$ cat config.mk
export PLATFORM = asap7
export DESIGN_NAME = id_ex_stage
export DESIGN_NICKNAME = d
export VERILOG_FILES = /design/src/rtl/riscv_pkg.sv /design/src/rtl/alu_op_decode.sv /design/src/rtl/id_ex_stage.sv
export SDC_FILE = /design/constraint.sdc
export NUM_CORES = 1
export LEC_CHECK = 0
export ABC_AREA = 1
export ABC_CLOCK_PERIOD_IN_PS = 650
export BUFFER_PORTS_ARGS = -buffer_cell BUFx2_ASAP7_75t_R
export CAP_MARGIN = 20
export CORE_MARGIN = 3
export CORE_UTILIZATION = 50
export CORNER = BC
export CTS_BUF_LIST = BUFx8_ASAP7_75t_R
export CTS_CLUSTER_SIZE = 12
export DETAILED_ROUTE_END_ITERATION = 12
export PLACE_DENSITY = 0.91
export SLEW_MARGIN = 20
export SYNTH_ARGS = -nofsm -noshare
export SYNTH_HDL_FRONTEND = slang
export SYNTH_SLANG_ARGS = --single-unit
$ cat constraint.sdc
# times in ps, capacitances in fF
create_clock -name clk -period 650 [get_ports clk]
set_clock_uncertainty 5 [all_clocks]
set_input_delay 130 -clock clk [delete_from_list [all_inputs] [get_ports clk]]
set_output_delay 130 -clock clk [all_outputs]
set_load 0.5 [all_outputs]
$ cat src/rtl/riscv_pkg.sv
// riscv_pkg: ALU op codes, opcodes, funct7 values and operand-select types shared by decode and ALU
package riscv_pkg;
  localparam logic [2:0] ALU_ADD = 3'b000;
  localparam logic [2:0] ALU_SUB = 3'b001;
  localparam logic [2:0] ALU_AND = 3'b010;
  localparam logic [2:0] ALU_OR  = 3'b011;
  localparam logic [2:0] ALU_XOR = 3'b100;
  localparam logic [2:0] ALU_SLL = 3'b101;
  localparam logic [2:0] ALU_SRL = 3'b110;
  localparam logic [2:0] ALU_SRA = 3'b111;
  localparam logic [6:0] OPC_OP     = 7'b0110011;
  localparam logic [6:0] OPC_OP_IMM = 7'b0010011;
  localparam logic [6:0] OPC_LUI    = 7'b0110111;
  localparam logic [6:0] OPC_AUIPC  = 7'b0010111;
  localparam logic [6:0] F7_BASE = 7'b0000000;
  localparam logic [6:0] F7_ALT  = 7'b0100000;
  typedef enum logic [1:0] {A_ZERO, A_RS1, A_PC} sel_a_t;
  typedef enum logic [2:0] {B_ZERO, B_RS2, B_IMM_I, B_SHAMT, B_IMM_U} sel_b_t;
endpackage

$ cat src/rtl/alu_op_decode.sv
// alu_op_decode: maps opcode/funct fields to alu_op, illegal flag and operand selects
module alu_op_decode
  import riscv_pkg::*;
(
  input  logic [6:0] opcode,
  input  logic [2:0] funct3,
  input  logic [6:0] funct7,
  output logic [2:0] alu_op,
  output logic       illegal,
  output sel_a_t     sel_a,
  output sel_b_t     sel_b
);
  logic       f7_base, f7_alt, is_op, is_imm, is_shift, slt;
  logic [2:0] f3_op;
  assign f7_base  = funct7 == F7_BASE;
  assign f7_alt   = funct7 == F7_ALT;
  assign is_op    = opcode == OPC_OP;
  assign is_imm   = opcode == OPC_OP_IMM;
  assign is_shift = funct3 == 3'b001 || funct3 == 3'b101;
  assign slt      = funct3 == 3'b010 || funct3 == 3'b011;
  always_comb begin
    f3_op = ALU_ADD;
    case (funct3)
      3'b000: f3_op = (is_op && f7_alt) ? ALU_SUB : ALU_ADD;
      3'b001: f3_op = ALU_SLL;
      3'b100: f3_op = ALU_XOR;
      3'b101: f3_op = f7_alt ? ALU_SRA : ALU_SRL;
      3'b110: f3_op = ALU_OR;
      3'b111: f3_op = ALU_AND;
      default: f3_op = ALU_ADD;
    endcase
  end
  always_comb begin
    alu_op  = ALU_ADD;
    illegal = 1'b0;
    sel_a   = A_ZERO;
    sel_b   = B_ZERO;
    case (opcode)
      OPC_OP: begin
        alu_op  = f3_op;
        sel_a   = A_RS1;
        sel_b   = B_RS2;
        illegal = slt || !(f7_base || (f7_alt && (funct3 == 3'b000 || funct3 == 3'b101)));
      end
      OPC_OP_IMM: begin
        alu_op  = f3_op;
        sel_a   = A_RS1;
        sel_b   = is_shift ? B_SHAMT : B_IMM_I;
        // non-shift immediates carry payload in funct7 bits, so only shifts check it
        illegal = slt || (funct3 == 3'b001 && !f7_base) || (funct3 == 3'b101 && !f7_base && !f7_alt);
      end
      OPC_LUI: sel_b = B_IMM_U;
      OPC_AUIPC: begin
        sel_a = A_PC;
        sel_b = B_IMM_U;
      end
      default: illegal = 1'b1;
    endcase
    if (illegal) begin
      alu_op = ALU_ADD;
      sel_a  = A_ZERO;
      sel_b  = B_ZERO;
    end
  end
  logic unused;
  assign unused = is_imm;
endmodule

$ cat src/rtl/id_ex_stage.sv
// id_ex_stage: decode/forward operands and register them for the ALU behind a valid/ready handshake
module id_ex_stage
  import riscv_pkg::*;
#(
  parameter int XLEN = 32
) (
  input  logic            clk,
  input  logic            rst_n,
  input  logic            in_valid,
  output logic            in_ready,
  input  logic [31:0]     instr,
  input  logic [XLEN-1:0] pc,
  input  logic [XLEN-1:0] rs1_data,
  input  logic [XLEN-1:0] rs2_data,
  input  logic            fwd_ex_valid,
  input  logic [4:0]      fwd_ex_rd,
  input  logic [XLEN-1:0] fwd_ex_data,
  input  logic            fwd_wb_valid,
  input  logic [4:0]      fwd_wb_rd,
  input  logic [XLEN-1:0] fwd_wb_data,
  input  logic            flush,
  output logic            out_valid,
  input  logic            out_ready,
  output logic [XLEN-1:0] src_a,
  output logic [XLEN-1:0] src_b,
  output logic [2:0]      alu_op,
  output logic [4:0]      rd,
  output logic            rd_we,
  output logic            illegal
);
  logic [2:0]      dec_op;
  logic            dec_ill, accept;
  sel_a_t          sel_a;
  sel_b_t          sel_b;
  logic [XLEN-1:0] rs1_val, rs2_val, op_a, op_b, imm_i, imm_u, shamt;
  alu_op_decode u_dec (
    .opcode (instr[6:0]),
    .funct3 (instr[14:12]),
    .funct7 (instr[31:25]),
    .alu_op (dec_op),
    .illegal(dec_ill),
    .sel_a  (sel_a),
    .sel_b  (sel_b)
  );
  function automatic logic [XLEN-1:0] fwd(input logic [4:0] r, input logic [XLEN-1:0] rf);
    return (r == 5'd0) ? '0 :
           (fwd_ex_valid && fwd_ex_rd == r) ? fwd_ex_data :
           (fwd_wb_valid && fwd_wb_rd == r) ? fwd_wb_data : rf;
  endfunction
  assign rs1_val = fwd(instr[19:15], rs1_data);
  assign rs2_val = fwd(instr[24:20], rs2_data);
  assign imm_i   = {{(XLEN-12){instr[31]}}, instr[31:20]};
  assign imm_u   = {{(XLEN-32){instr[31]}}, instr[31:12], 12'b0};
  assign shamt   = {{(XLEN-5){1'b0}}, instr[24:20]};
  always_comb begin
    op_a = (sel_a == A_RS1) ? rs1_val : (sel_a == A_PC) ? pc : '0;
    op_b = (sel_b == B_RS2) ? rs2_val : (sel_b == B_IMM_I) ? imm_i :
           (sel_b == B_SHAMT) ? shamt : (sel_b == B_IMM_U) ? imm_u : '0;
  end
  assign in_ready = flush || !out_valid || out_ready;
  assign accept   = in_valid && in_ready && !flush;
  always_ff @(posedge clk or negedge rst_n) begin
    if (!rst_n) begin
      out_valid <= 1'b0;
      src_a     <= '0;
      src_b     <= '0;
      alu_op    <= ALU_ADD;
      rd        <= '0;
      rd_we     <= 1'b0;
      illegal   <= 1'b0;
    end else begin
      out_valid <= accept || (out_valid && !out_ready && !flush);
      if (accept) begin
        src_a   <= op_a;
        src_b   <= op_b;
        alu_op  <= dec_op;
        rd      <= instr[11:7];
        rd_we   <= !dec_ill && instr[11:7] != 5'd0;
        illegal <= dec_ill;
      end
    end
  end
endmodule

==> results of run 1 <==
==> critical path, stage by stage <==
cell and delay, ps:
BUFx2 19, XNOR2x2 29, NAND2x1 8, NOR2x1 16, NAND2x2 62, INVx2 85
NOR2x1 23, OAI21x1 12, NAND3x1 15, AOI21x1 12
==> worst min path at each step <==
stage	cells after the start	slack, ps	from	end
floorplan	1	33	alu_op[2]$_DFFE_PN0P_	alu_op[2]$_DFFE_PN0P_
global placement	1	34	alu_op[1]$_DFFE_PN0P_	alu_op[1]$_DFFE_PN0P_
detailed placement	1	34	alu_op[2]$_DFFE_PN0P_	alu_op[2]$_DFFE_PN0P_
CTS	1	35	alu_op[2]$_DFFE_PN0P_	alu_op[2]$_DFFE_PN0P_
global route	1	36	alu_op[2]$_DFFE_PN0P_	alu_op[2]$_DFFE_PN0P_
finish	1	35	alu_op[2]$_DFFE_PN0P_	alu_op[2]$_DFFE_PN0P_
==> flip-flops by register name (all words and copies together) (netlist names) <==
name       count
out_valid      1
src_b         32
illegal        1
src_a         32
rd_we          1
alu_op         3
rd             5
==> report_power, final <==
group,switching (mW),internal (mW),leakage [nW]
Sequential,0.00818,0.173,8.69
Combinational,0.118,0.103,62.1
Clock,0.0690,0.0794,1.89
Total,0.195,0.356,72.6
==> per-stage QoR <==
step | utilization [%] | instance area, um2 | power, mW | setup slack [ps]
floorplan | - | 111.5 | 0.3171 | 341.6
global placement | 61.96 | 130.2 | 0.4011 | 209.5
detailed placement | 61.96 | 130.2 | 0.4037 | 206.2
CTS | 63.02 | 132.5 | 0.5516 | 248.9
global route | 63.33 | 133.1 | 0.5684 | 234.6
finish | 63.33 | 133.1 | 0.5508 | 241.6
==> layout make-up <==
| cell class | count | area (um2) |
|---|---|---|
| clock buffers | 11 | 1.925 |
| flip-flops and latches | 75 | 28.43 |
| well taps | 106 | 3.091 |
| clock inverters | 4 | 0.3062 |
| fillers | 1098 | 77.08 |
| multi-input cells | 644 | 68.29 |
| tie cells | 75 | 3.281 |
| inverters | 129 | 5.847 |
| repair buffers | 292 | 21.93 |
==> logic make-up (layout without fill, tap and decap cells) <==
logic type | Yosys count | in the layout | share of synthesized area, %
AOI/OAI and AO/OA | 231 | 231 | 24.15
xor gates and xnor gates | 23 | 23 | 3.406
buffers and inverters | 189 | 436 | 10.66
DFF | 75 | 75 | 26.25
other | 1 | 75 | 0.04039
and+or+nand+nor | 390 | 390 | 35.49
==> placed cells by master, fill, tap and decap left out, drive strengths merged <==
master	instances
DFFASRHQN	75
XNOR2	14
AO21	13
BUF	303
NOR2	171
NOR3	8
INV	133
OAI22	2
OR5	1
OR3	2
AOI21	113
TIEHI	75
AND2	35
OAI21	68
OR2	32
OR4	1
XOR2	9
NAND3	38
OA211	1
NAND2	78
AND3	22
AO22	1
OA21	33
AND4	2
==> routing by layer <==
layer  routed length [um]  global-route usage, %  part of all wire [%]  vias to the layer above
M1                      -                      -                     -                     3411
M2                   1059                  18.59                    30                     4796
M3                   1447                  16.64                    41                      776
M4                    585                  5.425                    17                      217
M5                    443                  7.032                    13                       12
M6                      0                      0                     0                       12
M7                      0                      0                     0                        -
==> results.sh, run 1 <==
export IMPL_status="finished, final reports clean"
export IMPL_drt_iter0_markers=212
export IMPL_final_cell_count_no_fill=1336
export IMPL_yosysWarnings=1
export IMPL_critPathRequiredTime_ps=679
export IMPL_clockBufferDepth=2
export IMPL_root_buffer="BUFx8"
export IMPL_critical_path_max_fanout=32
export IMPL_clkLatencyLatePin_ps=41
export IMPL_die_width_um=20.72
export IMPL_irDropWorstVdd_uv=1339
export IMPL_place_hpwl_um=2901
export IMPL_place_congestion=0.5985
export IMPL_drive_gt1_share_pct=36.59
export IMPL_core_um2=210.2
export IMPL_r2r_start="out_valid$_DFF_PN0_"
export IMPL_synth_area_um2=108.3
export IMPL_finalCriticalPeriod_ps=408.4
export IMPL_ys_async_sr_fraction_pct=100.0
export IMPL_synth_area_top_cells="DFFASRHQNx1 (26%), NOR2x1 (13%), AOI21x1 (12%), OAI21x1 (7.3%), NAND2x1 (6.1%)"
export IMPL_avgViaCountPerCell=6.904
export IMPL_grt_overflow_total=0
export IMPL_port_buffers=284
export IMPL_syn_area_per_cell_um2=0.1191
export IMPL_ys_types=38
export IMPL_start_util_pct=51.53
export IMPL_io_pins=285
export IMPL_power_density_nw_per_um2=4138
export IMPL_grt_pass1_vias=8325
export IMPL_p_leak_nw=72.63
export IMPL_fin_setup_tns_ps=0
export IMPL_dieArea_um2=429.2
export IMPL_firstDrtPassIters=4
export IMPL_drv_cap=0
export IMPL_arrival_ps=438
export IMPL_worstReg2RegEnd="alu_op[0]$_DFFE_PN0P_"
export IMPL_cts_clk_slew_worst_paths_ps=13
export IMPL_nets=1435
export IMPL_diodes=0
export IMPL_synth_common_cells="NOR2x1 (163), INVx1 (123), AOI21x1 (113), DFFASRHQNx1 (75), NAND2x1 (75)"
export IMPL_fin_crit_sh_pct=62.83
export IMPL_cts_resized_gates=0
export IMPL_cts_sinks=75
export IMPL_detail_route_wirelength_um=3537
export IMPL_grt_use_total_pct=9.573
export IMPL_synth_most_common_cell="NOR2x1"
export IMPL_ant_nets=0
export IMPL_wl_per_cell_um=2.647
export IMPL_crit_type="in -> reg"
export IMPL_synth_ff_latch_count=75
export IMPL_synth_top_area_share_pct=26.25
export IMPL_maxSlewViolCount=0
export IMPL_area_growth_pct=22.90
export IMPL_synth_flop_cell="DFFASRHQNx1"
export IMPL_setup_worst_path_end="src_b[28]$_DFFE_PN0P_"
export IMPL_numCtsBuffers=9
export IMPL_critPathLaunch="instr[20]"
export IMPL_holdBufCountCts=0
export IMPL_grt_max_degree=113
export IMPL_r2r_cells=6
export IMPL_hold_viol_final=0
export IMPL_rows=53
export IMPL_dp_cells=1319
export IMPL_postCtsSetupBuffers=0
export IMPL_worst_setup_path_start_kind="input pin"
export IMPL_hold_class="reg -> reg"
export IMPL_ys_seq_area_share_pct=26.25
export IMPL_dr_total_vias=9224
export IMPL_yosys_area_top_type="DFFASRHQNx1"
export IMPL_max_freq_mhz=2449
export IMPL_max_slew_worst_pin_slew_ps=259.9
export IMPL_reg2reg_slack_ps=346
export IMPL_rsz0062_at_grt="false"
export IMPL_cts_tree="done"
export IMPL_worstSetupEndpointType="register"
export IMPL_die_h_um=20.72
export IMPL_htreeDepth=3
export IMPL_synthCells=909
export IMPL_route_detailed_drc=0
export IMPL_relSlewSlack_pct=18.79
export IMPL_grt_pass1_wl_um=5076
export IMPL_setup_violations=0
export IMPL_whs_ps=35.36
Power figures use the tool's default switching activity.
==> run 2: changes to the inputs <==
- ABC_CLOCK_PERIOD_IN_PS: 650 -> 420
- clock period: 650 -> 420 ps (I/O delays scaled with it)
==> run 2 against run 1 <==
Core utilization grew 0.16 points. Clock power rose by 48%. Power increased by 52%. Critical path depth is 1 lower. Critical path type unchanged. Critical endpoint is now src_a[23]$_DFFE_PN0P_. Largest cell class unchanged. Largest power group unchanged.
==> results.sh, run 2 (synthesis gave the netlist of run 1 again) <==
export IMPL_dr_total_vias=9129
export IMPL_hp_start="alu_op[1]$_DFFE_PN0P_"
export IMPL_cts_clk_slew_worst_paths_ps=13
export IMPL_grt_max_degree=66
export IMPL_avgViaCountPerCell=6.787
export IMPL_status="finished, final reports clean"
export IMPL_diodes=0
export IMPL_power_density_nw_per_um2=6260
export IMPL_ant_nets=0
export IMPL_fill_cells=1095
export IMPL_p_total_mw=0.8354
export IMPL_firstDrtPassIters=4
export IMPL_cts_tree="done"
export IMPL_finalCriticalPeriod_ps=289.1
export IMPL_grt_pass1_vias=8538
export IMPL_drv_cap=0
export IMPL_detail_route_wirelength_um=3467
export IMPL_area_growth_pct=23.21
export IMPL_top_regs="src_a: 32 flops, src_b: 32 flops, rd: 5 flops"
export IMPL_nets=1443
export IMPL_start_util_pct=51.53
export IMPL_maxSlewViolCount=0
export IMPL_arrival_ps=320
export IMPL_p_sw_mw=0.3063
export IMPL_htreeDepth=3
export IMPL_p_sw_share_pct=36.67
export IMPL_fin_setup_tns_ps=0
export IMPL_cts_sinks=75
export IMPL_irDropWorstVdd_uv=2251
export IMPL_final_cell_mix="BUFx2 (284), NOR2x1 (163), INVx1 (123), AOI21x1 (113)"
export IMPL_place_area_um2=131.3
export IMPL_whs_ps=35.46
export IMPL_clockBufferDepth=2
export IMPL_io_pins=285
export IMPL_fin_crit_sh_pct=68.83
export IMPL_rows=53
export IMPL_critPathMaxStageDelay_ps=65
export IMPL_worstSetupEndpointType="register"
export IMPL_cts_resized_gates=0
export IMPL_core_um2=210.2
export IMPL_r2r_start="out_valid$_DFF_PN0_"
export IMPL_layout_commonest_cell="BUFx2"
export IMPL_crit_slowest_cell="NAND2x1"
export IMPL_critical_path_max_fanout=32
export IMPL_die_width_um=20.72
export IMPL_grt_overflow_total=0
export IMPL_grt_use_total_pct=9.530
export IMPL_place_hpwl_um=2935
export IMPL_hold_class="reg -> reg"
export IMPL_rsz0062_at_grt="false"
export IMPL_worst_setup_path_start_kind="input pin"
export IMPL_drive_gt1_share_pct=37.05
export IMPL_final_area_um2=133.4
export IMPL_critPathRequiredTime_ps=451
export IMPL_postCtsSetupBuffers=0
export IMPL_combPwrFrac_pct=40.2
export IMPL_setup_violations=0
export IMPL_root_buffer="BUFx8"
export IMPL_sequentialPowerShare_pct=33.6
export IMPL_internal_power_mw=0.5290
export IMPL_crit_type="in -> reg"
export IMPL_holdBufCountCts=0
export IMPL_max_slew_worst_pin_slew_ps=259.9
export IMPL_numCtsBuffers=9
export IMPL_port_buffers=284
export IMPL_clkPwrFrac_pct=26.2
export IMPL_route_detailed_drc=0
export IMPL_critPathLaunch="instr[4]"
export IMPL_max_freq_mhz=3459
export IMPL_place_congestion=0.5992
export IMPL_p_leak_nw=72.46
export IMPL_relSlewSlack_pct=18.78
export IMPL_clkLatencyLatePin_ps=41
export IMPL_hold_viol_final=0
export IMPL_wl_per_cell_um=2.578
export IMPL_grt_pass1_wl_um=5053
export IMPL_drt_iter0_markers=157
export IMPL_crit_chain="BUFx2 -> INVx1 -> NOR2x1 -> AND4x1 -> BUFx3 -> AND2x2 -> NAND2x1 -> OA21x2 -> AOI21x1"
export IMPL_dieArea_um2=429.2
export IMPL_die_h_um=20.72
[run 2: changes by cell type in the layout (fill, tap and decap cells not counted), sizes merged]
cell,change
BUF,+6
INV,+3
[run 2: critical path, delay by kind of cell]
kind                   cells  cell delay (ps)
AO/OA/AOI/OAI              2               48
AND/OR/NAND/NOR            4              114
buffers and inverters      3               42
[run 2: per-layer routing]
layer | GRT usage [%] | wire (um)
M4 | 5.308 | 555
M2 | 18.98 | 1075
M5 | 7.810 | 487
M6 | 0 | 3
M3 | 15.62 | 1344
M7 | 0 | 0
[run 2: area by class of cell]
type                    count  area (um2)  share of cell area, %
clock buffers               9       1.575                  1.180
flip-flops and latches     75       28.43                  21.31
well taps                 106       3.091                  2.316
tie cells                  75       3.281                  2.458
clock inverters             7      0.5249                 0.3934
inverters                 129       5.847                  4.382
repair buffers            300       22.39                  16.78
multi-input cells         644       68.29                  51.18
[run 2: power groups by stage]
| stage | Combinational [mW] | Sequential [mW] | Clock, mW |
|---|---|---|---|
| finish | 0.336 | 0.281 | 0.219 |
| global placement | 0.330 | 0.285 | 0 |
| CTS | 0.336 | 0.281 | 0.221 |
| floorplan | 0.207 | 0.284 | 0 |
| detailed placement | 0.335 | 0.286 | 0 |
| global route | 0.353 | 0.282 | 0.229 |
[run 2: final timing paths]
path / endpoint / slack [ps] / cells past startpoint
worst min register to register: alu_op[1]$_DFFE_PN0P_ / 35 / 1
min in group asynchronous: src_a[2]$_DFFE_PN0P_ / 73 / 1
max in group asynchronous: src_b[8]$_DFFE_PN0P_ / 244 / 2
worst max-delay path: src_a[23]$_DFFE_PN0P_ / 131 / 9
worst max register to register: src_a[5]$_DFFE_PN0P_ / 195 / 4
worst min-delay path: alu_op[1]$_DFFE_PN0P_ / 35 / 1
[run 2: metrics by stage]
stage          setup slack [ps]  instances  utilization [%]
3_3_place_gp              102.3       1329            62.49
6_report                  130.9       1345            63.49
4_1_cts                   142.3       1345            63.49
2_1_floorplan             157.6        983                -
3_5_place_dp              98.52       1329            62.49
5_1_grt                   127.9       1345            63.49
==> run 3: changes to the inputs <==
- ABC_CLOCK_PERIOD_IN_PS: 420 -> 273
- clock period: 420 -> 273 ps (I/O delays scaled with it)
==> run 3 against run 2 <==
Register-to-register slack got worse by 120 ps. Wire length rose by 3.7%. Global-route usage rose by 0.25 points. Worst setup slack got worse by 74 ps. Critical path type unchanged. Largest cell class unchanged.
==> results.sh, run 3 (synthesis gave the netlist of run 1 again) <==
export IMPL_status="finished, final reports clean"
export IMPL_area_growth_pct=24.80
export IMPL_crit_chain="BUFx2 -> INVx2 -> OAI21x1 -> NOR2x2 -> INVx1 -> NAND2x1 -> NAND3x1 -> NOR2x2 -> BUFx3 -> NAND3x1 -> AOI21x1"
export IMPL_cts_tree="done"
export IMPL_route_detailed_drc=0
export IMPL_clkLatencyLatePin_ps=41
export IMPL_dieArea_um2=429.2
export IMPL_hold_viol_final=0
export IMPL_max_slew_worst_pin_slew_ps=122.0
export IMPL_drive_gt1_share_pct=37.65
export IMPL_die_width_um=20.72
export IMPL_final_cell_mix="BUFx2 (284), NOR2x1 (163), INVx1 (123), AOI21x1 (113)"
export IMPL_core_um2=210.2
export IMPL_place_hpwl_um=3025
export IMPL_start_util_pct=51.53
export IMPL_rsz0062_at_grt="false"
export IMPL_grt_use_total_pct=9.777
export IMPL_crit_type="in -> reg"
export IMPL_detail_route_wirelength_um=3596
export IMPL_grt_max_degree=42
export IMPL_irDropWorstVdd_uv=3185
export IMPL_finalCriticalPeriod_ps=215.6
export IMPL_htreeDepth=3
export IMPL_critPathMaxStageDelay_ps=29
export IMPL_grt_overflow_total=0
export IMPL_r2r_cells=4
export IMPL_power_density_nw_per_um2=9737
export IMPL_top_regs="src_a: 32 flops, src_b: 32 flops, rd: 5 flops"
export IMPL_cp_depth=11
export IMPL_grt_pass1_wl_um=5189
export IMPL_port_buffers=284
export IMPL_hold_class="in -> async"
export IMPL_nets=1455
export IMPL_arrival_ps=246
export IMPL_place_congestion=0.6086
export IMPL_drv_cap=0
export IMPL_worst_setup_path_start_kind="input pin"
export IMPL_relSlewSlack_pct=61.88
export IMPL_die_h_um=20.72
export IMPL_wl_per_cell_um=2.650
export IMPL_postCtsSetupBuffers=0
export IMPL_setup_violations=0
export IMPL_critical_path_max_fanout=7
export IMPL_holdBufCountCts=0
export IMPL_rows=53
export IMPL_worstSetupEndpointType="register"
export IMPL_crit_slowest_cell="BUFx3"
export IMPL_fill_cells=1094
export IMPL_critPathRequiredTime_ps=303
export IMPL_diodes=0
export IMPL_clockBufferDepth=2
export IMPL_drt_iter0_markers=150
export IMPL_cp_top_family="simple AND/OR/NAND/NOR gates"
export IMPL_firstDrtPassIters=4
export IMPL_cts_resized_gates=0
export IMPL_io_pins=285
export IMPL_cts_clk_slew_worst_paths_ps=13
export IMPL_avgViaCountPerCell=6.948
export IMPL_whs_ps=13.85
export IMPL_final_area_um2=135.2
export IMPL_fin_setup_tns_ps=0
export IMPL_root_buffer="BUFx8"
export IMPL_max_freq_mhz=4638
export IMPL_dr_total_vias=9429
export IMPL_layout_commonest_cell="BUFx2"
export IMPL_utilization_pct=64.30
export IMPL_ant_nets=0
export IMPL_maxSlewViolCount=0
export IMPL_multi_input_comb_area_um2=68.29
export IMPL_cts_sinks=75
export IMPL_place_area_um2=132.8
export IMPL_crit_buf_inv=4
export IMPL_grt_pass1_vias=8606
export IMPL_fin_crit_sh_pct=78.97
export IMPL_p_leak_nw=74.77
export IMPL_final_seq_area_um2=28.43
export IMPL_numCtsBuffers=9
## run 3: cell count changes in the layout (fill, tap and decap cells not counted)
| cell | previous run | this run |
|---|---|---|
| BUFx6f | 5 | 12 |
| BUFx3 | 11 | 16 |
| BUFx8 | 9 | 11 |
| INVx2 | 5 | 3 |
| INVx3 | 5 | 3 |
| INVx4 | 1 | 3 |
## run 3: layer usage
layer  wire (um)  track usage (%)
M3          1422            16.49
M5           453            7.334
M6             0                0
M7             0                0
M4           616            5.496
M2          1103            19.48
## run 3: worst paths after layout
| check | start | end | slack, ps |
|---|---|---|---|
| max in group asynchronous | rst_n | alu_op[0]$_DFFE_PN0P_ | 176 |
| setup / recovery | instr[12] | src_b[29]$_DFFE_PN0P_ | 57 |
| hold reg to reg | alu_op[2]$_DFFE_PN0P_ | alu_op[2]$_DFFE_PN0P_ | 36 |
| hold / removal | rst_n | src_a[3]$_DFFE_PN0P_ | 14 |
| min in group clk | instr[9] | rd[2]$_DFFE_PN0P_ | 21 |
| setup reg to reg | out_valid$_DFF_PN0_ | src_a[24]$_DFFE_PN0P_ | 74 |
## run 3: through the flow
stage | std cells | worst slack [ps] | power, mW
6_report | 1357 | 57.40 | 1.316
5_1_grt | 1357 | 55.65 | 1.360
4_1_cts | 1357 | 63.02 | 1.320
3_5_place_dp | 1341 | 20.40 | 0.9565
3_3_place_gp | 1341 | 25.35 | 0.9505
2_1_floorplan | 983 | 39.99 | 0.7549
## run 3: area by class of cell
class	instances	area share [%]
inverter	129	4.326
clock buffer	11	1.424
clock inverter	5	0.3236
tap	106	2.287
timing repair buffer	312	17.65
sequential	75	21.04
multi-input combinational	644	50.53
tie	75	2.427
## run 3: worst reg2reg max path: stages (launching register included)
cell	delay [ps]
DFFASRHQNx1	47
OA211x2	34
BUFx6f	22
OA21x2	67
AOI21x1	10
## run 3: power breakdown
group	internal [mW]	switching, mW	total (mW)
combinational	0.236	0.281	0.517
sequential	0.412	0.0200	0.432
clock	0.193	0.174	0.367
